===== src/rtl/uart_frame_pkg.sv =====
`default_nettype none
// ============================================================================
//  Module      : uart_frame_pkg
//  Description : Shared types and constants for the ASCII-hex UART frame
//                parser: parser state encoding, error codes and the ASCII
//                characters the parser treats specially.
//  Revision    : 1.0  initial release
// ============================================================================
package uart_frame_pkg;

    // Parser state; 3 bits cover the five states.
    typedef enum logic [2:0] {
        ST_IDLE = 3'd0,
        ST_CNT  = 3'd1,
        ST_CMD  = 3'd2,
        ST_ADDR = 3'd3,
        ST_DATA = 3'd4
    } state_t;

    // err_code values
    localparam logic [1:0] ERR_NONE = 2'd0;
    localparam logic [1:0] ERR_CHAR = 2'd1;
    localparam logic [1:0] ERR_OVF  = 2'd2;
    localparam logic [1:0] ERR_TMO  = 2'd3;

    // Frame start character and line terminators. CR/LF need no special
    // handling: they are silently dropped in IDLE like any other non-'L'
    // byte, and are bad characters inside a frame.
    localparam logic [7:0] ASCII_L  = 8'h4C;
    localparam logic [7:0] ASCII_CR = 8'h0D;
    localparam logic [7:0] ASCII_LF = 8'h0A;

endpackage : uart_frame_pkg
`default_nettype wire


===== src/rtl/uart_hex_decode.sv =====
`default_nettype none
// ============================================================================
//  Module      : uart_hex_decode
//  Description : Combinational ASCII-hex to nibble decoder, case-insensitive.
//  Ports       : byte_in [7:0] - ASCII character
//                nibble  [3:0] - decoded value (0 when not hex)
//                is_hex        - byte_in is one of 0-9, A-F, a-f
//  Revision    : 1.0  initial release
// ============================================================================
module uart_hex_decode (
    input  logic [7:0] byte_in,
    output logic [3:0] nibble,
    output logic       is_hex
);

    always_comb begin
        nibble = 4'h0;
        is_hex = 1'b0;
        if (byte_in >= 8'h30 && byte_in <= 8'h39) begin
            nibble = byte_in[3:0];
            is_hex = 1'b1;
        end else if ((byte_in >= 8'h41 && byte_in <= 8'h46) ||
                     (byte_in >= 8'h61 && byte_in <= 8'h66)) begin
            // 'A'/'a' have low nibble 1, so adding 9 yields 10..15.
            nibble = byte_in[3:0] + 4'd9;
            is_hex = 1'b1;
        end
    end

endmodule : uart_hex_decode
`default_nettype wire


===== src/rtl/uart_frame_parser.sv =====
`default_nettype none
// ============================================================================
//  Module      : uart_frame_parser
//  Description : Parses an ASCII-hex byte stream of the form
//                'L' <count> <command> <address> <data x (count+1)>
//                into a header (command/address/count) and a burst of data
//                words presented on a valid/ready interface. Reports bad
//                characters and data overflow; 'L' anywhere restarts a frame.
//  Ports       : clk, rst (asynchronous, active low)
//                byte_available/byte_in       - input byte strobe + byte
//                hdr_valid, out_command/address/count - header outputs
//                data_valid/out_data/data_ready - data word handshake
//                busy                         - parser not idle
//                err_pulse/err_code           - error strobe and held code
//  Options     : `define UART_FRAME_PARSER_TIMEOUT_EN enables an inter-byte
//                timeout of TIMEOUT_CYC clocks (err_code 3).
//  Revision    : 1.0  initial release
// ============================================================================
module uart_frame_parser
    import uart_frame_pkg::*;
#(
    parameter int CMD_W       = 32,
    parameter int ADDR_W      = 32,
    parameter int DATA_W      = 32,
    parameter int CNT_W       = 8,
    parameter int TIMEOUT_CYC = 100000
) (
    input  logic              clk,
    input  logic              rst,
    input  logic              byte_available,
    input  logic [7:0]        byte_in,
    output logic              hdr_valid,
    output logic [CMD_W-1:0]  out_command,
    output logic [ADDR_W-1:0] out_address,
    output logic [CNT_W-1:0]  out_count,
    output logic              data_valid,
    output logic [DATA_W-1:0] out_data,
    input  logic              data_ready,
    output logic              busy,
    output logic              err_pulse,
    output logic [1:0]        err_code
);

    // Nibble counter must index the longest field.
    localparam int MAX_A   = (CMD_W > ADDR_W) ? CMD_W : ADDR_W;
    localparam int MAX_B   = (DATA_W > CNT_W) ? DATA_W : CNT_W;
    localparam int MAX_NIB = ((MAX_A > MAX_B) ? MAX_A : MAX_B) / 4;
    localparam int NIB_W   = $clog2(MAX_NIB + 1);

    localparam logic [NIB_W-1:0] CNT_LAST  = NIB_W'(CNT_W / 4 - 1);
    localparam logic [NIB_W-1:0] CMD_LAST  = NIB_W'(CMD_W / 4 - 1);
    localparam logic [NIB_W-1:0] ADDR_LAST = NIB_W'(ADDR_W / 4 - 1);
    localparam logic [NIB_W-1:0] DATA_LAST = NIB_W'(DATA_W / 4 - 1);

    // ------------------------------------------------------------------
    // Hex decode
    // ------------------------------------------------------------------
    logic [3:0] nib;
    logic       is_hex;

    uart_hex_decode u_hex_decode (
        .byte_in (byte_in),
        .nibble  (nib),
        .is_hex  (is_hex)
    );

    // ------------------------------------------------------------------
    // State
    // ------------------------------------------------------------------
    state_t              state_q,       state_d;
    logic [NIB_W-1:0]    nib_cnt_q,     nib_cnt_d;
    logic [CNT_W-1:0]    cnt_fld_q,     cnt_fld_d;
    logic [CMD_W-1:0]    cmd_fld_q,     cmd_fld_d;
    logic [ADDR_W-1:0]   addr_fld_q,    addr_fld_d;
    logic [DATA_W-1:0]   data_fld_q,    data_fld_d;
    logic [CNT_W-1:0]    words_left_q,  words_left_d;

    logic                hdr_valid_q,   hdr_valid_d;
    logic [CMD_W-1:0]    out_command_q, out_command_d;
    logic [ADDR_W-1:0]   out_address_q, out_address_d;
    logic [CNT_W-1:0]    out_count_q,   out_count_d;
    logic                data_valid_q,  data_valid_d;
    logic [DATA_W-1:0]   out_data_q,    out_data_d;
    logic                err_pulse_q,   err_pulse_d;
    logic [1:0]          err_code_q,    err_code_d;

    // Shifted field values with the incoming nibble appended at the LSB
    // end; the cast drops the oldest nibble, which also works for 4-bit
    // fields where an explicit [W-5:0] slice would not exist.
    logic [CNT_W-1:0]    cnt_shift;
    logic [CMD_W-1:0]    cmd_shift;
    logic [ADDR_W-1:0]   addr_shift;
    logic [DATA_W-1:0]   data_shift;

    assign cnt_shift  = CNT_W'({cnt_fld_q, nib});
    assign cmd_shift  = CMD_W'({cmd_fld_q, nib});
    assign addr_shift = ADDR_W'({addr_fld_q, nib});
    assign data_shift = DATA_W'({data_fld_q, nib});

`ifdef UART_FRAME_PARSER_TIMEOUT_EN
    localparam int TMR_W = $clog2(TIMEOUT_CYC + 1);
    logic [TMR_W-1:0]    tmr_q, tmr_d;
`endif

    always_comb begin
        state_d       = state_q;
        nib_cnt_d     = nib_cnt_q;
        cnt_fld_d     = cnt_fld_q;
        cmd_fld_d     = cmd_fld_q;
        addr_fld_d    = addr_fld_q;
        data_fld_d    = data_fld_q;
        words_left_d  = words_left_q;
        hdr_valid_d   = 1'b0;
        out_command_d = out_command_q;
        out_address_d = out_address_q;
        out_count_d   = out_count_q;
        data_valid_d  = data_valid_q;
        out_data_d    = out_data_q;
        err_pulse_d   = 1'b0;
        err_code_d    = err_code_q;

        // Acceptance frees the output slot; a word completing in this same
        // cycle re-fills it below.
        if (data_valid_q && data_ready) begin
            data_valid_d = 1'b0;
        end

        if (byte_available) begin
            if (byte_in == ASCII_L) begin
                // Start (or restart) a frame; a pending data word survives.
                state_d    = ST_CNT;
                nib_cnt_d  = '0;
                cnt_fld_d  = '0;
                cmd_fld_d  = '0;
                addr_fld_d = '0;
                data_fld_d = '0;
            end else if (state_q != ST_IDLE) begin
                if (!is_hex) begin
                    err_pulse_d = 1'b1;
                    err_code_d  = ERR_CHAR;
                    state_d     = ST_IDLE;
                    nib_cnt_d   = '0;
                end else begin
                    nib_cnt_d = nib_cnt_q + NIB_W'(1);
                    case (state_q)
                        ST_CNT: begin
                            cnt_fld_d = cnt_shift;
                            if (nib_cnt_q == CNT_LAST) begin
                                state_d   = ST_CMD;
                                nib_cnt_d = '0;
                            end
                        end
                        ST_CMD: begin
                            cmd_fld_d = cmd_shift;
                            if (nib_cnt_q == CMD_LAST) begin
                                state_d   = ST_ADDR;
                                nib_cnt_d = '0;
                            end
                        end
                        ST_ADDR: begin
                            addr_fld_d = addr_shift;
                            if (nib_cnt_q == ADDR_LAST) begin
                                state_d       = ST_DATA;
                                nib_cnt_d     = '0;
                                hdr_valid_d   = 1'b1;
                                out_command_d = cmd_fld_q;
                                out_address_d = addr_shift;
                                out_count_d   = cnt_fld_q;
                                words_left_d  = cnt_fld_q;
                            end
                        end
                        ST_DATA: begin
                            data_fld_d = data_shift;
                            if (nib_cnt_q == DATA_LAST) begin
                                nib_cnt_d = '0;
                                if (data_valid_q && !data_ready) begin
                                    // Slot still occupied: drop new word.
                                    err_pulse_d = 1'b1;
                                    err_code_d  = ERR_OVF;
                                    state_d     = ST_IDLE;
                                end else begin
                                    data_valid_d = 1'b1;
                                    out_data_d   = data_shift;
                                    if (words_left_q == '0) begin
                                        state_d = ST_IDLE;
                                    end else begin
                                        words_left_d = words_left_q - CNT_W'(1);
                                    end
                                end
                            end
                        end
                        default: begin
                            state_d = ST_IDLE;
                        end
                    endcase
                end
            end
        end

`ifdef UART_FRAME_PARSER_TIMEOUT_EN
        // The timer is reloaded by any byte, so it is always fresh when a
        // frame starts. It expires on the cycle it would reach zero.
        tmr_d = tmr_q;
        if (byte_available) begin
            tmr_d = TMR_W'(TIMEOUT_CYC);
        end else if (state_q != ST_IDLE && tmr_q != '0) begin
            tmr_d = tmr_q - TMR_W'(1);
            if (tmr_q == TMR_W'(1)) begin
                err_pulse_d = 1'b1;
                err_code_d  = ERR_TMO;
                state_d     = ST_IDLE;
                nib_cnt_d   = '0;
            end
        end
`endif
    end

    always_ff @(posedge clk or negedge rst) begin
        if (!rst) begin
            state_q       <= ST_IDLE;
            nib_cnt_q     <= '0;
            cnt_fld_q     <= '0;
            cmd_fld_q     <= '0;
            addr_fld_q    <= '0;
            data_fld_q    <= '0;
            words_left_q  <= '0;
            hdr_valid_q   <= 1'b0;
            out_command_q <= '0;
            out_address_q <= '0;
            out_count_q   <= '0;
            data_valid_q  <= 1'b0;
            out_data_q    <= '0;
            err_pulse_q   <= 1'b0;
            err_code_q    <= ERR_NONE;
        end else begin
            state_q       <= state_d;
            nib_cnt_q     <= nib_cnt_d;
            cnt_fld_q     <= cnt_fld_d;
            cmd_fld_q     <= cmd_fld_d;
            addr_fld_q    <= addr_fld_d;
            data_fld_q    <= data_fld_d;
            words_left_q  <= words_left_d;
            hdr_valid_q   <= hdr_valid_d;
            out_command_q <= out_command_d;
            out_address_q <= out_address_d;
            out_count_q   <= out_count_d;
            data_valid_q  <= data_valid_d;
            out_data_q    <= out_data_d;
            err_pulse_q   <= err_pulse_d;
            err_code_q    <= err_code_d;
        end
    end

`ifdef UART_FRAME_PARSER_TIMEOUT_EN
    always_ff @(posedge clk or negedge rst) begin
        if (!rst) begin
            tmr_q <= '0;
        end else begin
            tmr_q <= tmr_d;
        end
    end
`endif

    assign hdr_valid   = hdr_valid_q;
    assign out_command = out_command_q;
    assign out_address = out_address_q;
    assign out_count   = out_count_q;
    assign data_valid  = data_valid_q;
    assign out_data    = out_data_q;
    assign busy        = (state_q != ST_IDLE);
    assign err_pulse   = err_pulse_q;
    assign err_code    = err_code_q;

endmodule : uart_frame_parser
`default_nettype wire


===== config.mk =====
export PLATFORM = ihp-sg13g2
export DESIGN_NAME = uart_frame_parser
export DESIGN_NICKNAME = d
export VERILOG_FILES = /design/src/rtl/uart_frame_pkg.sv /design/src/rtl/uart_hex_decode.sv /design/src/rtl/uart_frame_parser.sv
export SDC_FILE = /design/constraint.sdc
export NUM_CORES = 1
export LEC_CHECK = 0
export ABC_CLOCK_PERIOD_IN_PS = 1500
export BUFFER_PORTS_ARGS = -buffer_cell sg13g2_buf_4
export CORE_MARGIN = 22
export CORE_UTILIZATION = 52
export CTS_CLUSTER_DIAMETER = 150
export DETAILED_ROUTE_END_ITERATION = 10
export GPL_TIMING_DRIVEN = 0
export PLACE_DENSITY = 0.78
export SETUP_SLACK_MARGIN = 0.02
export SYNTH_ARGS = -nofsm -noshare
export SYNTH_HDL_FRONTEND = slang
export SYNTH_SLANG_ARGS = --single-unit

===== constraint.sdc =====
create_clock -name clk -period 1.5 [get_ports clk]
set_input_delay 0.3 -clock clk [delete_from_list [all_inputs] [get_ports clk]]
set_output_delay 0.3 -clock clk [all_outputs]
set_load 0.01 [all_outputs]

==> out/metrics.csv, run 1 <==
metric;value;unit
GP Congestion;0.539;
Relative slew margins;0.872;
Data arrival, critical path;1.72;ns
n_diodes;0;
reg2reg path depth;11;
VDD IR max;7.48;mV
Hold EP;state_q[0];
Iteration-0 DRC Markers;282;
Yosys cell types;27;
final worst-path cycle share;1.03;
non-filler cells, final;1062;
outcome;finished with violations;
post-route ant nets;0;
Clock Pin Slew Worst Setup and Hold Paths;0.03;ns
I/O pins;122;
wl on Metal2;17700;um
Initial Utilization;0.523;
H-Tree Depth;2;
Nets;1075;
hpwl dp;23700;um
power per cell area;601;nW/um^2
type of origin of the critical path;input port;
hold buffer count at CTS;0;
max-fanout violation count;0;
Pre-Repair DR Iteration Count;4;
Max-Cap Viols;0;
vias in the first global route;7106;
total wire length;33100;um
Synth warnings;1;
element type at the critical path end;flop;
Clock Path Buffers;3;
Slew @ Worst Pin;0.320;ns
port buffer count;117;
Die Y;226;um
dominant synthesized flop cell;dfrbpq_1;
netlist area before placement;17300;um^2
failing checks;negative setup slack;
Mapped Nets;808;
largest net degree at the start of global routing;9;
Synth Register Bits;220;
register area share after synthesis;0.624;
final setup skew;0.00744;ns
share of cells above drive strength 1;0.230;
Synth area leader;dfrbpq_1;
Placed Instances;989;
clock sink count;220;
Area Growth Syn to Fin;29.1;%
FF-to-FF End;out_command[23];
hold_ws;0.279;ns
first-pass GRT wire length;50000;um
die area;51200;um^2
worst skew pair latency;0.30;ns
Pwr Total;13.4;mW
die width;226;um
fin crit period;1.54;ns
Peak Freq;649;MHz
Final Max Slew Viols;0;
Final Hold Fails;0;
count leader, synth;dfrbpq_1;
vias per cell;6.35;
CTS root buffer;buf_8;
critical path class;in -> reg;
worst-path fanout max;8;
hold path start;byte_in[4];
origin of the critical flop-to-flop path;state_q[1];
CTS Buf Count;33;
Synth top area share;0.624;
grt total ovfl;0;
top cells by area, synth;dfrbpq_1 (62%), mux2_1 (16%), o21ai_1 (4.2%), nand3_1 (2.1%), inv_1 (2.0%);
Remaining DRCs;0;
worst path required time;1.67;ns
Metal3 WL;14500;um
RSZ-0062 raised after global routing;yes;
Final Setup Violations;54;
r2r setup slk;0.01;ns
post-synthesis average cell area;21.7;um^2
Hold Path Depth;4;
n_taps;0;
class of the worst hold path;in -> reg;
GRT Util Overall;0.0836;
vias;6748;
Metal4 WL;929;um
leakage power;883;nW
initial antenna violation count;0;
row cnt;48;
CTS tree;done;
post-DR wirelength/cell;31.2;um
post-layout worst setup margin;-0.0420;ns
Post-Syn Instances;796;
layout filler cell count;1395;
commonest cells in the netlist;dfrbpq_1 (220), mux2_1 (149), o21ai_1 (80);
Core Area;33000;um^2
-- power by group --
group | switching [mW] | internal (mW) | total, mW
Clock | 1.59 | 2.95 | 4.54
Sequential | 0.104 | 8.08 | 8.19
Combinational | 0.378 | 0.295 | 0.673
-- worst max-delay path: stages --
cell and delay (ns):
buf_8 0.07, nor2_2 0.08, nand4_1 0.14, buf_4 0.12
buf_8 0.07, a221oi_1 0.17, buf_2 0.14, nand3_1 0.10
buf_4 0.12, buf_16 0.10, buf_16 0.08, buf_16 0.08
mux2_1 0.14
-- layout by cell type, fill, tap and decap left out, drive strengths merged, types with 6 or more instances in the layout --
cell type | Yosys | layout
mux2 | 149 | 149
a21o | 10 | 10
nor2 | 18 | 18
and2 | 32 | 32
nor4 | 10 | 10
nand4 | 7 | 7
a22oi | 7 | 7
dfrbpq | 220 | 220
nor3 | 7 | 7
o21ai | 80 | 80
nand2 | 44 | 44
nor2b | 6 | 6
inv | 63 | 64
buf | 61 | 326
nand3 | 40 | 40
a21oi | 18 | 18
-- worst max path at each step --
stage                     startpoint         endpoint  cells past startpoint
after floorplan           byte_in[1]   out_address[0]                     10
after global routing      byte_in[2]  out_address[30]                     13
final                     byte_in[4]  out_command[23]                     13
after detailed placement  byte_in[0]     out_count[7]                     13
after global placement           rst  out_command[20]                      1
after CTS                 byte_in[1]     out_count[7]                     13
-- layout make-up --
class	count	area (um^2)	share of cell area
Buffer	55	869	0.0390
Clock buffer	33	1390	0.0622
Clock inverter	1	10.9	0.000488
Inverter	63	345	0.0155
Multi-Input combinational cell	452	5540	0.249
Sequential cell	220	10800	0.483
Timing Repair Buffer	238	3360	0.151
-- repair_timing --
action / 4_1_cts / 5_1_grt
resized for setup: 80 / 65
endpoints found under the setup margin: 185 / 159
pin swaps: 9 / 11
gates cloned: 0 / 0
setup buffers: 15 / 31
-- flip-flops by register name, indices dropped and copies added (netlist names) --
signal        flops
err_code          2
hdr_valid         1
state_q           3
data_fld_q       28
err_pulse         1
cmd_fld_q        32
data_valid        1
words_left_q      8
cnt_fld_q         8
nib_cnt_q         4
addr_fld_q       28
out_data         32
out_command      32
out_address      32
out_count         8
-- kinds of logic after synthesis --
kind of cell    count (synthesis)  share of synthesized area
compound gates                118                     0.0658
buf+inv                       124                     0.0581
flops                         220                      0.624
mux                           149                      0.157
simple gates                  185                     0.0955
-- routing by layer --
metal / part of all wire / global-route usage
Metal2: 0.53 / 0.211
Metal3: 0.44 / 0.131
Metal4: 0.028 / 0.000691
Metal5: 0 / 0
-- metrics by stage --
step	util	cell area (um^2)	TNS [ns]	worst slack [ns]
global route	0.676	22300	-3.44	-0.0765
floorplan	-	17300	0	0.0161
finish	0.676	22300	-1.30	-0.0420
detailed placement	0.591	19500	-109.37	-0.927
global placement	0.575	19000	-110.97	-0.478
CTS	0.655	21600	0	0.00783
(Power assumes the default switching activity.)
==> run 2: changes to the inputs <==
Settings changed: PLACE_DENSITY 0.78 to 0.9.
==> run 2 against run 1 <==
Setup slack improved by 0.028 ns. Clock skew fell by 0.0030 ns. Maximum frequency rose by 1.8%. The flow still finishes with violations (negative setup slack). Flip-flop and latch count did not move. Final cell count barely moved. Global-route usage rose by 0.66 points. Hold slack improved by 0.014 ns. Sequential share of layout area rose by 0.63 points. Combinational power fell by 4.6%. Clock power rose by 1%. Design area fell by 1.3%. Utilization fell by 0.87 points.
==> out/metrics.csv, run 2 (synthesized netlist as in run 1, its figures left out) <==
metric;value;unit;change
outcome;finished with violations;;
failing checks;negative setup slack;;
type of origin of the critical path;flop;;
worst-path fanout max;6;;-2
class of the worst hold path;reg -> reg;;
CTS tree;done;;
Metal4 WL;2010;um;+120%
Core Area;33000;um^2;unchanged
hold path start;data_fld_q[20];;
Data arrival, critical path;1.69;ns;-0.03 ns
non-filler cells, final;1063;;+0.094%
layout filler cell count;1340;;-3.9%
Metal3 WL;14900;um;+2.2%
n_taps;0;;unchanged
element type at the critical path end;flop;;
I/O pins;122;;unchanged
port buffer count;117;;unchanged
GRT Util Overall;0.0902;;+0.00657
row cnt;48;;unchanged
Combinational Power Share;0.048;;-0.002
Final Max Slew Viols;0;;unchanged
hold_ws;0.292;ns;+0.0137 ns
highest-count cells in the layout ignoring fill and taps;dfrbpq_1 (219), mux2_1 (149), buf_4 (132), buf_1 (105), o21ai_1 (80);;
clock sink count;220;;unchanged
vias in the first global route;7183;;+1.1%
fin crit period;1.51;ns;-0.0279 ns
final worst-path cycle share;1.01;;-0.0186
hold buffer count at CTS;0;;unchanged
power per cell area;610;nW/um^2;+1.5%
slowest cell on the critical path;dfrbpq_1;;
Die Y;226;um;unchanged
Crit path max-delay family;buffers and inverters;;
Final Hold Fails;0;;unchanged
Initial Utilization;0.523;;unchanged
Clock Path Buffers;3;;unchanged
buffers and inverters on the worst path;12;;+4
CP max stage delay;0.18;ns;about the same
GP Congestion;0.528;;-2.0%
post-DR wirelength/cell;34.1;um;+9.4%
largest net degree at the start of global routing;11;;+2
die width;226;um;unchanged
ordered cell list for the critical path;buf_8, nor2b_2, buf_1, buf_1, buf_1, buf_1, buf_1, buf_1, buf_1, buf_1, buf_1, buf_1, buf_1, nor3_2, nand2_1, o21ai_1;;
wl on Metal2;19400;um;+9.6%
H-Tree Depth;2;;unchanged
r2r setup slk;-0.01;ns;-0.02 ns
initial antenna violation count;0;;unchanged
total wire length;36300;um;+9.5%
n_diodes;0;;unchanged
origin of the critical flop-to-flop path;state_q[1];;
post-route ant nets;0;;unchanged
Iteration-0 DRC Markers;514;;+82%
share of power burned in registers;0.610;;about the same
grt total ovfl;0;;unchanged
Slew @ Worst Pin;0.280;ns;-0.0400 ns
leakage power;909;nW;+2.9%
hpwl dp;25500;um;+7.2%
share of cells above drive strength 1;0.225;;-0.00492
VDD IR max;6.96;mV;-7.0%
post-layout worst setup margin;-0.0141;ns;+0.0279 ns
Pwr Total;13.4;mW;+0.16%
Hold EP;data_fld_q[24];;
vias per cell;6.73;;+5.9%
vias;7152;;+6.0%
first-pass GRT wire length;53600;um;+7.2%
Clk pwr share;0.342;;+0.003
final setup skew;0.00446;ns;-0.00298 ns
die area;51200;um^2;unchanged
net switching power;2.13;mW;+2.7%
Internal;11.3;mW;-0.31%
CTS root buffer;buf_8;;
worst path required time;1.68;ns;about the same
most common cell after layout, fill and taps aside;dfrbpq_1;;
RSZ-0062 raised after global routing;yes;;
Remaining DRCs;0;;unchanged
Pre-Repair DR Iteration Count;5;;+1
reg2reg path depth;16;;+5
Placed Instances;990;;+0.10%
Peak Freq;660;MHz;+1.8%
Area Growth Syn to Fin;27.5;%;
Nets;1076;;+0.093%
CTS Buf Count;33;;unchanged
Final Setup Violations;2;;-96%
Post-DP Area;19500;um^2;about the same
Setup TNS Final;-0.0196;ns;+1.28 ns
Hold Path Depth;2;;-2
max-fanout violation count;0;;unchanged
Finished Core Util;0.667;;-0.00874
FF-to-FF End;nib_cnt_q[3];;
Layout Cell Area excl Fill;22000;um^2;-1.3%
critical path class;reg -> reg;;
Relative slew margins;0.888;;+0.0160
Sw Share;0.159;;+0.00397
Max-Cap Viols;0;;unchanged
pre-CTS setup slack;-0.948;ns;-0.0206 ns
CP dominant cell by count;buf_1;;
Clock Pin Slew Worst Setup and Hold Paths;0.03;ns;about the same
worst skew pair latency;0.30;ns;about the same
run 2: cell types whose count changed in the layout (fill, tap and decap cells not counted), moves of 3 or more:
cell    change
buf_16      -8
buf_1       +7
buf_2       +4
buf_4       -3
run 2: power by group through the flow:
stage                     registers (mW)  clock network [mW]  logic [mW]
after global placement              8.26                   0       0.505
after CTS                           8.19                4.59       0.579
final                               8.19                4.59       0.642
after floorplan                     8.22                   0       0.333
after global routing                8.20                4.79       0.701
after detailed placement            8.25                   0       0.565
run 2: how the worst max path moves through the flow:
stage / startpoint / end / slack, ns / cells past startpoint
3_3_place_gp: rst / out_command[24] / -0.45 / 1
4_1_cts: byte_in[1] / out_command[5] / 0.008 / 13
5_1_grt: state_q[1] / state_q[2] / -0.04 / 15
2_1_floorplan: byte_in[1] / out_address[0] / 0.02 / 10
3_5_place_dp: byte_in[0] / out_command[9] / -0.95 / 13
6_report: state_q[1] / nib_cnt_q[3] / -0.01 / 16
run 2: final cells by class:
type | count | area [um^2] | share of cell area
Buffer | 57 | 804 | 0.0365
Clock inverter | 1 | 10.9 | 0.000495
Multi-Input combinational cell | 452 | 5550 | 0.252
Timing Repair Buffer | 237 | 3130 | 0.142
Inverter | 63 | 345 | 0.0157
Sequential cell | 220 | 10800 | 0.490
Clock buffer | 33 | 1390 | 0.0631
run 2: per-layer routing:
layer,part of all wire,global-route usage
Metal2,0.53,0.238
Metal3,0.41,0.132
Metal4,0.055,0.00302
Metal5,0.0010,0
run 2: worst min-delay path, cell delays in order (launching register included):
cell      delay, ns
dfrbpq_1       0.18
nand2_1        0.04
o21ai_1        0.04
run 2: timing repair:
action                                  4_1_cts  5_1_grt
setup buffers                                14       30
resized for setup                            68       52
pin swaps                                     7       14
endpoints found under the setup margin      182      156
==> run 3: changes to the inputs <==
Settings changed: SYNTH_HIERARCHICAL set to 1.
==> run 3 against run 2 <==
The run still ends with negative setup slack unresolved. Non-clock buffer count rose by 40. Global-route usage rose by 0.89 points. Sequential share of layout area fell by 3.8 points. Synthesized cell count rose by 9.4%. Clock skew rose by 0.0056 ns. First-iteration DRC count rose by 21%. Sequential power fell by 2%. Area after synthesis fell by 1.4%. Register-to-register slack got worse by 0.09 ns.
==> out/metrics.csv, run 3 <==
metric;value;unit;change
CTS tree;done;;
Pwr Total;13.0;mW;-2.8%
Area Growth Syn to Fin;40.3;%;
CTS Buf Count;33;;unchanged
share of power burned in registers;0.614;;+0.004
max-fanout violation count;0;;unchanged
row cnt;47;;-2.1%
final setup skew;0.0100;ns;+0.00558 ns
total wire length;40900;um;+13%
Synth Register Bits;220;;unchanged
Remaining DRCs;0;;unchanged
element type at the critical path end;flop;;
Pre-Repair DR Iteration Count;5;;unchanged
Post-DP Area;19500;um^2;-0.19%
vias;7990;;+12%
leakage power;782;nW;-14%
Final Max Slew Viols;0;;unchanged
outcome;finished with violations;;
clock sink count;220;;unchanged
H-Tree Depth;2;;unchanged
highest-count cells in the layout ignoring fill and taps;dfrbpq_1 (219), o21ai_1 (147), nand2_1 (144), buf_4 (132), buf_1 (103);;
Slew @ Worst Pin;0.292;ns;+0.0119 ns
die width;225;um;-0.57%
Final Setup Violations;176;;+174
CTS root buffer;buf_8;;
failing checks;negative setup slack;;
port buffer count;120;;+2.6%
most common cell after layout, fill and taps aside;dfrbpq_1;;
initial antenna violation count;0;;unchanged
FF-to-FF End;out_address[6];;
Iteration-0 DRC Markers;622;;+21%
Initial Utilization;0.531;;+0.00781
Synth area leader;dfrbpq_1;;
top cells by area, synth;dfrbpq_1 (63%), nand2_1 (8.3%), mux2_1 (8.0%), o21ai_1 (7.8%), buf_1 (2.0%);;
worst-path fanout max;8;;+2
Die Y;225;um;-0.57%
Layout Cell Area excl Fill;23900;um^2;+8.5%
critical path class;in -> reg;;
Sw Share;0.149;;-0.0102
fin crit period;1.66;ns;+0.148 ns
final worst-path cycle share;1.11;;+0.0983
vias in the first global route;7774;;+8.2%
netlist area before placement;17000;um^2;-1.4%
Relative slew margins;0.884;;-0.00473
first-pass GRT wire length;58500;um;+9.1%
register area share after synthesis;0.633;;+0.00891
die area;50600;um^2;-1.1%
Final Hold Fails;0;;unchanged
Peak Freq;602;MHz;-8.9%
reg2reg path depth;9;;-7
worst path required time;1.68;ns;about the same
Data arrival, critical path;1.84;ns;+0.15 ns
type of origin of the critical path;input port;;
Clock Path Buffers;3;;unchanged
Post-Syn Instances;871;;+9.4%
Synth warnings;4;;+3
Mapped Nets;883;;+9.3%
Max-Cap Viols;0;;unchanged
I/O pins;122;;unchanged
post-synthesis average cell area;19.5;um^2;-9.9%
hpwl dp;26100;um;+2.5%
r2r setup slk;-0.10;ns;-0.09 ns
n_taps;0;;unchanged
Combinational Power Share;0.033;;-0.015
vias per cell;6.77;;+0.64%
grt total ovfl;0;;unchanged
Nets;1193;;+11%
net switching power;1.94;mW;-9.1%
post-DR wirelength/cell;34.7;um;+1.6%
share of cells above drive strength 1;0.284;;+0.0591
Clock Pin Slew Worst Setup and Hold Paths;0.03;ns;about the same
Synth top area share;0.633;;+0.00891
Core Area;32100;um^2;-2.9%
dominant synthesized flop cell;dfrbpq_1;;
GP Congestion;0.521;;-1.2%
largest net degree at the start of global routing;9;;-2
n_diodes;0;;unchanged
VDD IR max;8.82;mV;+27%
hold path start;addr_fld_q[3];;
worst skew pair latency;0.30;ns;about the same
power per cell area;546;nW/um^2;-10%
RSZ-0062 raised after global routing;yes;;
Clk pwr share;0.353;;+0.011
origin of the critical flop-to-flop path;nib_cnt_q[1];;
GRT Util Overall;0.0991;;+0.00894
commonest cells in the netlist;dfrbpq_1 (220), nand2_1 (195), o21ai_1 (147);;
post-route ant nets;0;;unchanged
Yosys cell types;35;;+30%
Internal;11.1;mW;-1.7%
Hold EP;addr_fld_q[3];;
class of the worst hold path;reg -> reg;;
Hold Path Depth;2;;unchanged
count leader, synth;dfrbpq_1;;
post-layout worst setup margin;-0.162;ns;-0.148 ns
==> run 3: changes by cell type after synthesis, moves of 9 or more <==
cell / delta
o21ai_1: +67
nand2b_1: +9
and2_1: -26
nand2_1: +151
buf_2: -14
mux2_1: -74
inv_1: -15
buf_1: +19
a21oi_1: -13
nand3_1: -17
==> run 3: power groups by stage <==
stage               Clock (mW)  Sequential [mW]  Combinational (mW)
global placement             0             8.08               0.313
finish                    4.60             8.01               0.433
detailed placement           0             8.07               0.354
CTS                       4.59             8.00               0.391
floorplan                    0             8.07               0.162
global route              4.80             8.01               0.462
==> run 3: cell families (layout without fill, tap and decap cells) <==
kind of cell           after synthesis  count (layout)  synth area share
buffers and inverters              107             416            0.0501
multiplexers                        75              75            0.0799
flip-flops                         220             220             0.633
AO/OA/AOI/OAI                      169             169            0.0930
AND/OR/NAND/NOR                    299             299             0.143
XOR/XNOR                             1               1          0.000853
==> run 3: cell type report <==
class | count | area [um^2]
Sequential cell | 220 | 10800
Fill cell | 1123 | 8180
Multi-Input combinational cell | 544 | 5630
Timing Repair Buffer | 279 | 4460
Clock buffer | 33 | 1390
Buffer | 55 | 1350
Inverter | 48 | 276
Clock inverter | 1 | 10.9
==> run 3: per-stage QoR <==
stage                     std cells  worst slack, ns   util  TNS, ns  hold WS (ns)
after floorplan                 871           -0.152      -    -7.80         0.262
after global placement          991           -0.767  0.588  -161.36         0.271
after detailed placement       1078            -1.20  0.608  -146.80         0.277
after CTS                      1153           -0.103  0.708    -6.21         0.258
after global routing           1180           -0.177  0.745   -17.36         0.277
final                          1180           -0.162  0.745   -11.84         0.284
==> run 3: per-layer routing <==
metal   global-route usage  wire (um)  vias up
Metal5                   0         22        -
Metal4             0.00989       2870        7
Metal3               0.140      16300      372
Metal2               0.261      21800     3859
Metal1                   -          -     3752
==> run 3: worst max-delay path by stage <==
stage | start | end | slack, ns
floorplan | byte_in[6] | out_data[1] | -0.15
global placement | byte_in[6] | out_data[2] | -0.77
detailed placement | byte_in[1] | out_data[3] | -1.20
CTS | byte_in[1] | out_address[9] | -0.10
global route | byte_in[2] | out_data[11] | -0.18
finish | byte_in[2] | out_data[11] | -0.16
==> run 3: critical path, stage by stage <==
cell     delay (ns)
buf_16         0.06
buf_16         0.07
o21ai_1        0.12
nand3_1        0.14
o21ai_1        0.08
buf_4          0.15
buf_2          0.09
nand3_1        0.13
nor4_2         0.15
buf_4          0.17
buf_8          0.09
buf_16         0.07
buf_16         0.07
mux2_1         0.15
==> run 3: repair_timing <==
| item | in CTS | in global routing |
|---|---|---|
| hold buffers | 0 | 0 |
| setup buffers | 45 | 33 |
| cloned | 0 | 0 |
| resized for setup | 178 | 106 |
| setup endpoints to repair | 209 | 208 |
| pin swaps | 33 | 49 |
